## src/rtl/vga_pixel_mixer.sv

```systemverilog
// vga_pixel_mixer: pipelined VGA colour output stage.
//
// Picks one RGB value per pixel from the screen layers in fixed priority order
// (start screen, game over, text ROM, game field, score/time), applies the
// game-over blink dimming and drives the DAC pins two cycles after the inputs.
//
// Ports:
//   clock_25          pixel clock
//   reset             synchronous, active-low reset
//   display_area      high inside the visible area
//   frame_start       one-cycle pulse per frame (blink timing)
//   en_start_game     start-screen layer enable
//   en_game_over      game-over layer enable
//   datarom           text ROM pixel
//   game_enable       game-field region
//   score_time_enable score/time region
//   color_data        palette index for the game field
//   pal_wr_en/addr/rgb palette write port, data packed {r,g,b}
//   red/green/blue    colour channels, 2-cycle latency
//   de_out            display_area aligned with RGB
//   blink_phase       current blink phase
//
// Build option: define VGA_PALETTE_WR_EN to make the palette a writable register
// array. Without it the palette is constant at its defaults and the write port
// is ignored.
module vga_pixel_mixer #(
  parameter int unsigned CH_W         = 10,
  parameter int unsigned PAL_BITS     = 2,
  parameter int unsigned BLINK_FRAMES = 30
) (
  input  logic                  clock_25,
  input  logic                  reset,
  input  logic                  display_area,
  input  logic                  frame_start,
  input  logic                  en_start_game,
  input  logic                  en_game_over,
  input  logic                  datarom,
  input  logic                  game_enable,
  input  logic                  score_time_enable,
  input  logic [PAL_BITS-1:0]   color_data,
  input  logic                  pal_wr_en,
  input  logic [PAL_BITS-1:0]   pal_wr_addr,
  input  logic [3*CH_W-1:0]     pal_wr_rgb,
  output logic [CH_W-1:0]       red,
  output logic [CH_W-1:0]       green,
  output logic [CH_W-1:0]       blue,
  output logic                  de_out,
  output logic                  blink_phase
);

  localparam int unsigned PAL_N = 2 ** PAL_BITS;
  localparam int unsigned RGB_W = 3 * CH_W;
  localparam int unsigned CNT_W = (BLINK_FRAMES > 1) ? $clog2(BLINK_FRAMES) : 1;

  localparam logic [CH_W-1:0] C_ZERO = '0;
  localparam logic [CH_W-1:0] C_FULL = '1;
  localparam logic [CH_W-1:0] C_HALF = CH_W'(1) << (CH_W - 1);
  localparam logic [CH_W-1:0] C_QTR  = CH_W'(1) << (CH_W - 2);
  localparam logic [CH_W-1:0] C_3Q   = CH_W'(3) << (CH_W - 2);
  localparam logic [CNT_W-1:0] CNT_LAST = CNT_W'(BLINK_FRAMES - 1);

  function automatic logic [RGB_W-1:0] pal_default(input logic [PAL_BITS-1:0] idx);
    logic [RGB_W-1:0] v;
    v = '0;
    if (32'(idx) == 32'd1) v = {C_HALF, C_FULL, C_ZERO};
    if (32'(idx) == 32'd2) v = {C_FULL, C_QTR, C_QTR};
    if (32'(idx) == 32'd3) v = {C_FULL, C_FULL, C_FULL};
    return v;
  endfunction

  logic [RGB_W-1:0] w_pal_game;
  logic [RGB_W-1:0] w_pal_score;
  logic [RGB_W-1:0] w_pal_over;

`ifdef VGA_PALETTE_WR_EN
  logic [RGB_W-1:0] r_pal [PAL_N];

  // Reads below see the pre-write value; a write lands at the edge.
  always_ff @(posedge clock_25) begin
    if (!reset) begin
      for (int i = 0; i < int'(PAL_N); i++) r_pal[i] <= pal_default(PAL_BITS'(i));
    end else if (pal_wr_en) begin
      r_pal[pal_wr_addr] <= pal_wr_rgb;
    end
  end

  assign w_pal_game  = r_pal[color_data];
  assign w_pal_score = r_pal[PAL_BITS'(1)];
  assign w_pal_over  = r_pal[PAL_BITS'(2)];
`else
  logic w_unused_wr;
  assign w_unused_wr = ^{pal_wr_en, pal_wr_addr, pal_wr_rgb, PAL_N[0]};

  assign w_pal_game  = pal_default(color_data);
  assign w_pal_score = pal_default(PAL_BITS'(1));
  assign w_pal_over  = pal_default(PAL_BITS'(2));
`endif

  // Stage 1: layer selection.
  logic [RGB_W-1:0] w_sel_rgb;
  logic             w_sel_go;

  always_comb begin
    w_sel_rgb = '0;
    w_sel_go  = 1'b0;
    if (!display_area)          w_sel_rgb = '0;
    else if (en_start_game)     w_sel_rgb = {C_QTR, C_3Q, C_FULL};
    else if (en_game_over) begin
      w_sel_rgb = w_pal_over;
      w_sel_go  = 1'b1;
    end
    else if (datarom)           w_sel_rgb = {C_FULL, C_FULL, C_FULL};
    else if (game_enable)       w_sel_rgb = w_pal_game;
    else if (score_time_enable) w_sel_rgb = w_pal_score;
    else                        w_sel_rgb = '0;
  end

  logic [RGB_W-1:0] r_s1_rgb;
  logic             r_s1_go;
  logic             r_s1_de;
  logic [CH_W-1:0]  r_red;
  logic [CH_W-1:0]  r_green;
  logic [CH_W-1:0]  r_blue;
  logic             r_de;
  logic [CNT_W-1:0] r_cnt;
  logic             r_blink;

  always_ff @(posedge clock_25) begin
    if (!reset) begin
      r_s1_rgb <= '0;
      r_s1_go  <= 1'b0;
      r_s1_de  <= 1'b0;
    end else begin
      r_s1_rgb <= w_sel_rgb;
      r_s1_go  <= w_sel_go;
      r_s1_de  <= display_area;
    end
  end

  // Stage 2: halve every channel of a game-over pixel during the dim phase.
  logic [CH_W-1:0] w_r1, w_g1, w_b1;
  logic            w_dim;
  assign {w_r1, w_g1, w_b1} = r_s1_rgb;
  assign w_dim = r_s1_go & r_blink;

  always_ff @(posedge clock_25) begin
    if (!reset) begin
      r_red   <= '0;
      r_green <= '0;
      r_blue  <= '0;
      r_de    <= 1'b0;
    end else begin
      r_red   <= w_dim ? (w_r1 >> 1) : w_r1;
      r_green <= w_dim ? (w_g1 >> 1) : w_g1;
      r_blue  <= w_dim ? (w_b1 >> 1) : w_b1;
      r_de    <= r_s1_de;
    end
  end

  // Blink timer runs only while the game-over layer is enabled; dropping the
  // enable wins over a coincident frame_start.
  always_ff @(posedge clock_25) begin
    if (!reset || !en_game_over) begin
      r_cnt   <= '0;
      r_blink <= 1'b0;
    end else if (frame_start) begin
      if (r_cnt == CNT_LAST) begin
        r_cnt   <= '0;
        r_blink <= ~r_blink;
      end else begin
        r_cnt <= r_cnt + CNT_W'(1);
      end
    end
  end

  assign red         = r_red;
  assign green       = r_green;
  assign blue        = r_blue;
  assign de_out      = r_de;
  assign blink_phase = r_blink;

endmodule

```

## config.mk

```make
export PLATFORM = asap7
export DESIGN_NAME = vga_pixel_mixer
export DESIGN_NICKNAME = d
export VERILOG_FILES = /design/src/rtl/vga_pixel_mixer.sv
export SDC_FILE = /design/constraint.sdc
export NUM_CORES = 1
export LEC_CHECK = 0
export BUFFER_PORTS_ARGS = -buffer_cell BUFx2_ASAP7_75t_R
export CAP_MARGIN = 0
export CORE_ASPECT_RATIO = 2
export CORE_MARGIN = 1
export CORE_UTILIZATION = 49
export CORNER = TC
export DETAILED_ROUTE_END_ITERATION = 16
export GPL_TIMING_DRIVEN = 0
export PLACE_DENSITY = 0.83
export SYNTH_ARGS = -nofsm -noshare
export SYNTH_HDL_FRONTEND = slang
export SYNTH_SLANG_ARGS = --single-unit
```

## constraint.sdc

```tcl
# times in ps, capacitances in fF
create_clock -name clock_25 -period 336 [get_ports clock_25]
set_input_delay 0 -clock clock_25 [delete_from_list [all_inputs] [get_ports clock_25]]
set_output_delay 0 -clock clock_25 [all_outputs]
set_load 0.5 [all_outputs]
```

## asap7_excerpts/config.mk

```make
# From asap7/config.mk (excerpt)
# A value set with ?= is a default, which the design's own settings replace.
export DONT_USE_CELLS          = *x1p*_ASAP7* *xp*_ASAP7*
export DONT_USE_CELLS          += SDF* ICG*
export MIN_ROUTING_LAYER       ?= M2
export MIN_CLK_ROUTING_LAYER   ?= M4
export MAX_ROUTING_LAYER       ?= M7
```

## asap7_excerpts/tech.lef

```lef
# From asap7/lef/asap7_tech_1x_201209.lef (excerpt)
LAYER M1
  TYPE ROUTING ;
  DIRECTION VERTICAL ;
  PITCH 0.036 ;
  WIDTH 0.018 ;
END M1
LAYER M2
  TYPE ROUTING ;
  DIRECTION HORIZONTAL ;
  WIDTH 0.018 ;
  PITCH 0.045 0.036 ;
END M2
LAYER M3
  TYPE ROUTING ;
  DIRECTION VERTICAL ;
  PITCH 0.036 ;
  WIDTH 0.018 ;
END M3
LAYER M4
  TYPE ROUTING ;
  DIRECTION HORIZONTAL ;
  PITCH 0.048 ;
  WIDTH 0.024 ;
END M4
LAYER M5
  TYPE ROUTING ;
  DIRECTION VERTICAL ;
  PITCH 0.048 ;
  WIDTH 0.024 ;
END M5
LAYER M6
  TYPE ROUTING ;
  DIRECTION HORIZONTAL ;
  PITCH 0.064 ;
  WIDTH 0.032 ;
END M6
LAYER M7
  TYPE ROUTING ;
  DIRECTION VERTICAL ;
  PITCH 0.064 ;
  WIDTH 0.032 ;
  TYPE ROUTING ;
  DIRECTION VERTICAL ;
END M7
# From asap7/lef/asap7sc7p5t_28_R_1x_220121a.lef (excerpt)
SITE asap7sc7p5t
  CLASS CORE ;
  SIZE 0.054 BY 0.270 ;
END asap7sc7p5t
```

## asap7_excerpts/setRC.tcl

```tcl
# From asap7/setRC.tcl (excerpt)
# Resistance in kohm and capacitance in fF, per um of wire. Final timing uses extracted values instead.
set_layer_rc -layer M2 -resistance 4.62311E-02 -capacitance 1.84542E-01
set_layer_rc -layer M3 -resistance 3.63251E-02 -capacitance 1.53955E-01
set_layer_rc -layer M4 -resistance 2.03083E-02 -capacitance 1.89434E-01
set_layer_rc -layer M5 -resistance 1.93005E-02 -capacitance 1.71593E-01
set_layer_rc -layer M6 -resistance 1.18619E-02 -capacitance 1.76146E-01
set_layer_rc -layer M7 -resistance 1.25311E-02 -capacitance 1.47030E-01
set_wire_rc -signal -resistance 3.23151E-02 -capacitance 1.73323E-01
set_wire_rc -clock -resistance 5.13971E-02 -capacitance 1.44549E-01
```

## asap7_excerpts/cells.lib

```liberty
/* Excerpt of the cell library that the flow read, with its values unchanged. It holds, for a
   selection of cell families, the type with the most instances after synthesis. Some cells of the
   worst setup path after synthesis are included. Delay tables are given for some arcs of that path.
   Units and nominal conditions, the same in each file, are given once. Everything else is left out.
   */
/* asap7/lib/NLDM/asap7sc7p5t_INVBUF_RVT_TT_nldm_220122.lib.gz */
library (asap7sc7p5t_INVBUF_RVT_TT_nldm_211120) {
  delay_model : table_lookup;
  capacitive_load_unit (1,ff);
  leakage_power_unit : "1pW";
  time_unit : "1ps";
  voltage_unit : "1V";
  input_threshold_pct_fall : 50;
  input_threshold_pct_rise : 50;
  nom_temperature : 25;
  nom_voltage : 0.7;
  output_threshold_pct_fall : 50;
  output_threshold_pct_rise : 50;
  slew_lower_threshold_pct_fall : 10;
  slew_lower_threshold_pct_rise : 10;
  slew_upper_threshold_pct_fall : 90;
  slew_upper_threshold_pct_rise : 90;
  operating_conditions (PVT_0P7V_25C) {
    process : 1;
    temperature : 25;
    voltage : 0.7;
  }
  lu_table_template (delay_template_7x7_x1) {
    variable_1 : input_net_transition;
    variable_2 : total_output_net_capacitance;
  }
  cell (BUFx2_ASAP7_75t_R) {
    area : 0.0729;
    leakage_power () {
      value : 136.426;
    }
    pin (Y) {
      direction : output;
      function : "A";
    }
    pin (A) {
      direction : input;
      capacitance : 0.534279;
    }
  }
  cell (INVx1_ASAP7_75t_R) {
    area : 0.04374;
    leakage_power () {
      value : 51.1588;
    }
    pin (Y) {
      direction : output;
      function : "!A";
      timing () {
        related_pin : "A";
        timing_sense : negative_unate;
        timing_type : combinational;
        cell_rise (delay_template_7x7_x1) {
          index_1 ("5, 10, 20, 40, 80, 160, 320");
          index_2 ("0.72, 1.44, 2.88, 5.76, 11.52, 23.04, 46.08");
          values ( \
            "6.90715, 9.84125, 15.5755, 26.9756, 49.6911, 95.0852, 185.841", \
            "8.69936, 11.6159, 17.3129, 28.738, 51.4415, 96.774, 187.526", \
            "11.5932, 15.2686, 21.1646, 32.4575, 55.0418, 100.506, 191.151", \
            "15.6899, 20.6986, 28.2361, 39.9619, 62.513, 107.798, 198.791", \
            "21.0838, 28.1233, 38.7407, 54.3196, 77.9532, 123.03, 213.516", \
            "28.5652, 38.3047, 53.061, 74.7708, 106.1, 154.007, 243.749", \
            "38.8422, 52.0426, 72.259, 102.852, 146.785, 210.057, 305.864" \
          );
        }
      }
    }
    pin (A) {
      direction : input;
      capacitance : 0.619928;
    }
  }
}
/* asap7/lib/NLDM/asap7sc7p5t_SEQ_RVT_TT_nldm_220123.lib */
library (asap7sc7p5t_SEQ_RVT_TT_nldm_220123) {
  lu_table_template (delay_template_7x7) {
    variable_1 : input_net_transition;
    variable_2 : total_output_net_capacitance;
  }
  cell (DFFHQNx1_ASAP7_75t_R) {
    area : 0.2916;
    leakage_power () {
      value : 229.737;
    }
    pin (QN) {
      direction : output;
      function : "IQN";
      timing () {
        related_pin : "CLK";
        timing_sense : non_unate;
        timing_type : rising_edge;
        cell_fall (delay_template_7x7) {
          index_1 ("5, 10, 20, 40, 80, 160, 320");
          index_2 ("0.72, 1.44, 2.88, 5.76, 11.52, 23.04, 46.08");
          values ( \
            "45.3965, 50.6291, 58.9449, 71.3712, 92.0028, 130.155, 205.035", \
            "47.1353, 52.3665, 60.6831, 73.1098, 93.7363, 131.906, 206.78", \
            "50.4067, 55.6394, 63.9543, 76.3841, 97.0178, 135.181, 210.049", \
            "56.0443, 61.2689, 69.5821, 82.014, 102.663, 140.816, 215.688", \
            "63.7522, 69.0054, 77.3232, 89.7627, 110.403, 148.556, 223.446", \
            "74.2208, 79.4393, 87.7537, 100.194, 120.85, 159.017, 233.905", \
            "88.24, 93.4425, 101.744, 114.199, 134.848, 173.039, 247.907" \
          );
        }
      }
    }
    pin (CLK) {
      direction : input;
      capacitance : 0.474736;
    }
    pin (D) {
      direction : input;
      capacitance : 0.558822;
    }
    ff (IQN,IQNN) {
      clocked_on : "CLK";
      next_state : "!D";
    }
  }
}
```

# ---- The excerpt's cells in the synthesized netlist
# cell n total_area_um2
set synth_cells_by_type {}
lappend synth_cells_by_type {INVx1 29 1.268}
lappend synth_cells_by_type {DFFHQNx1 28 8.165}
lappend synth_cells_by_type {BUFx2 19 1.385}
lappend synth_cells_by_type {{other types (21)} 65 6.503}
lappend synth_cells_by_type {{all cells} 141 17.321}

# ---- Cell delays on the worst setup path before layout
# Ideal clock, no wire load.
dict set report synth_launch {
  path_type {register to register}
  launch_clock_arrival_ps 0.0
}
# cell arc edges in_slew_ps fanout load_fF cell_delay_ps out_arrival_ps
set synth_path_arcs {}
lappend synth_path_arcs {DFFHQNx1 CLK->QN rise->fall 0.0 5 3.35 59.2 59.2}
lappend synth_path_arcs {INVx1 A->Y fall->rise 38.0 4 2.22 24.1 83.4}
lappend synth_path_arcs {AND4x1 A->Y rise->rise 28.6 1 0.94 33.7 117.1}
lappend synth_path_arcs {XNOR2x2 B->Y rise->fall 16.8 1 1.01 36.3 153.4}
lappend synth_path_arcs {NOR2x1 B->Y fall->rise 10.6 1 0.56 9.2 162.6}
dict set report synth_path_end {
  t_arrival_ps 162.6
  required_ps 315.6
  slack_ps 153.1
}

==> results.sh <==
export IMPL_synth_most_common_cell="INVx1"
export IMPL_cp_max_fo=5
export IMPL_cts_buffers=3
export IMPL_vdd_drop_max_v=0.00250
export IMPL_synth_largest_area_cell="DFFHQNx1"
export IMPL_clk_pin_slew_worst_paths_ps=45
export IMPL_via_count=1238
export IMPL_drv_cap=0
export IMPL_slew_violations=0
export IMPL_ys_seq_area_share_pct=47.1
export IMPL_drt_initial_drc_count=7
export IMPL_gp_congestion=0.537
export IMPL_max_freq_ghz=5.20
export IMPL_tns_ps=0
export IMPL_cts_sinks=28
export IMPL_grt_pass1_vias=1239
export IMPL_preCtsSetupSlack_ps=145
export IMPL_synth_area_leaders="DFFHQNx1 47%, BUFx2 8.0%, INVx1 7.3%"
export IMPL_yosysUniqueCellTypes=24
export IMPL_outcome="finished, final reports clean"
export IMPL_grt_pass1_wl_um=484
export IMPL_synth_warnings=1
export IMPL_drt_wl_total_um=300
export IMPL_synthFlopType="DFFHQNx1"
export IMPL_synth_fp_nets=185
export IMPL_cts_resized=0
export IMPL_relSlewSlack_pct=83.0
export IMPL_async_flop_share_pct=0
export IMPL_io_buffers=42
export IMPL_clk_latency_ps=51
export IMPL_worst_setup_path_type="flop to flop"
export IMPL_ys_ff_latch=28
export IMPL_avgViaCountPerCell=4.71
export IMPL_setup_viol=0
export IMPL_finalHoldViolCount=0
export IMPL_netlist_area_sq_um=17.3
export IMPL_p_leak_nw=22.4
export IMPL_row_count=30
export IMPL_p_int_mw=0.124
export IMPL_cts_root_buf="BUFx2"
export IMPL_crit_path_end_kind="flop"
export IMPL_diodes=0
export IMPL_die_x_um=6.20
export IMPL_initial_core_util_pct=51.4
export IMPL_rsz0062_at_grt="no"
export IMPL_synthTopCellsByCount="29 x INVx1, 28 x DFFHQNx1, 19 x BUFx2"
export IMPL_ios=76
export IMPL_worst_pin_slew_ps=54.3
export IMPL_fillers=192
export IMPL_synth_top_area_share_pct=47.1
export IMPL_sw_frac_of_total_pct=23.9
export IMPL_ant_nets=0
export IMPL_cp_required_ps=379
export IMPL_cts_htree_levels=1
export IMPL_worstSetupStartpointType="flop"
export IMPL_power_frac_comb_pct=13.7
export IMPL_syn_avg_cell_area_sq_um=0.123
export IMPL_wl_per_cell_um=1.14
export IMPL_cts_buffer_depth=2
export IMPL_fin_skew_ps=4.66
export IMPL_grt_usage_pct=5.90
export IMPL_drive_above_1_share_pct=54.2
export IMPL_syn_to_final_growth_pct=36.2
export IMPL_dp_hpwl_um=248
export IMPL_cts_tree="built"
export IMPL_die_h_um=10.4
export IMPL_seqPwrFrac_pct=62.4
export IMPL_p_clk_share_pct=23.9
export IMPL_p_switching_mw=0.0391
export IMPL_p_per_area_mw_per_mm2=6930
export IMPL_hp_class="primary input to flop"
export IMPL_layout_setup_ws_ps=144
export IMPL_worstHoldPathCells=4
export IMPL_period_share_pct=57.2
export IMPL_first_pass_iters=4
export IMPL_grt_max_degree=17
export IMPL_grt_overflow_total=0
export IMPL_synthCells=141
export IMPL_arrival_ps=235
export IMPL_core_sq_um=33.7
export IMPL_period_needed_ps=192
export IMPL_rr_worst_depth=4
export IMPL_dieArea_sq_um=64.6
export IMPL_drc=0
export IMPL_num_nets_final=248
-- worst paths after layout --
| check | startpoint | endpoint | slack (ps) |
|---|---|---|---|
| hold / removal | reset | blue[8] | 0.2 |
| setup reg to reg | r_cnt[0] | blink_phase | 144 |
| setup / recovery | r_cnt[0] | blink_phase | 144 |
| hold reg to reg | r_s1_rgb[19] | green[9] | 57 |
-- cell type report --
class	instances	area (sq um)	share of cell area [%]
Inverter	30	1.33	5.62
Tap cell	60	1.75	7.42
Clock buffer	3	0.219	0.927
Buffer	21	1.62	6.86
Timing Repair Buffer	58	4.23	17.9
Sequential cell	28	8.16	34.6
Multi-Input combinational cell	62	6.21	26.3
Clock inverter	1	0.0729	0.309
-- what timing repair did --
action | in CTS | in global routing
hold endpoints to repair | 23 | 0
setup buffers | 0 | 0
hold buffers | 16 | 0
-- state kept, by name, summed over array words and instances (netlist names) --
name	count
green	4
r_s1_rgb	7
r_cnt	5
red	4
blink_phase	1
r_s1_de	1
de_out	1
r_s1_go	1
blue	4
-- power by group through the flow --
stage / registers (mW) / clock network, mW / logic (mW)
finish: 0.102 / 0.0391 / 0.0224
global route: 0.102 / 0.0421 / 0.0235
CTS: 0.102 / 0.0393 / 0.0222
detailed placement: 0.107 / 0 / 0.0192
global placement: 0.107 / 0 / 0.0188
floorplan: 0.106 / 0 / 0.0117
-- logic make-up (layout without fill, tap and decap cells) --
group / count (synthesis) / in the layout / synth area share [%]
buf+inv: 51 / 113 / 17.0
simple gates: 41 / 41 / 22.6
flops: 28 / 28 / 47.1
compound gates: 20 / 20 / 12.3
xor+xnor: 1 / 1 / 0.926
-- through the flow --
step | hold slack, ps | area (sq um) | util [%] | power (mW) | cells
5_1_grt | 0.377 | 23.6 | 70.0 | 0.168 | 263
3_5_place_dp | 29.1 | 22.1 | 65.7 | 0.126 | 243
6_report | 0.209 | 23.6 | 70.0 | 0.164 | 263
3_3_place_gp | 28.2 | 22.1 | 65.7 | 0.125 | 243
2_1_floorplan | 1.85 | 17.3 | - | 0.118 | 141
4_1_cts | 0.0695 | 23.6 | 70.0 | 0.164 | 263
-- worst max-delay path: stages (launching register included) --
cell and delay [ps]:
DFFHQNx1 74, INVx1 28, AND4x1 36, XNOR2x2 37
NOR2x1 10
-- cells in the final DEF (no fill, tap or decap), types with 3 or more instances in the layout --
cell type	count
BUFx2	80
AND3x1	7
AO21x1	7
NOR2x1	3
OA21x2	4
INVx1	29
OA211x2	5
DFFHQNx1	28
AND2x2	12
OR3x1	3
NAND2x1	7
-- per-layer routing --
layer  GRT usage [%]  wire length [um]  vias up
M1                 -                 -      546
M2              7.71                75      617
M3              14.6               170       58
M4              3.06                39       17
M5              2.55                14        0
M6                 0                 0        0
M7                 0                 0        -
No activity file was read; power rests on OpenSTA's default activity.
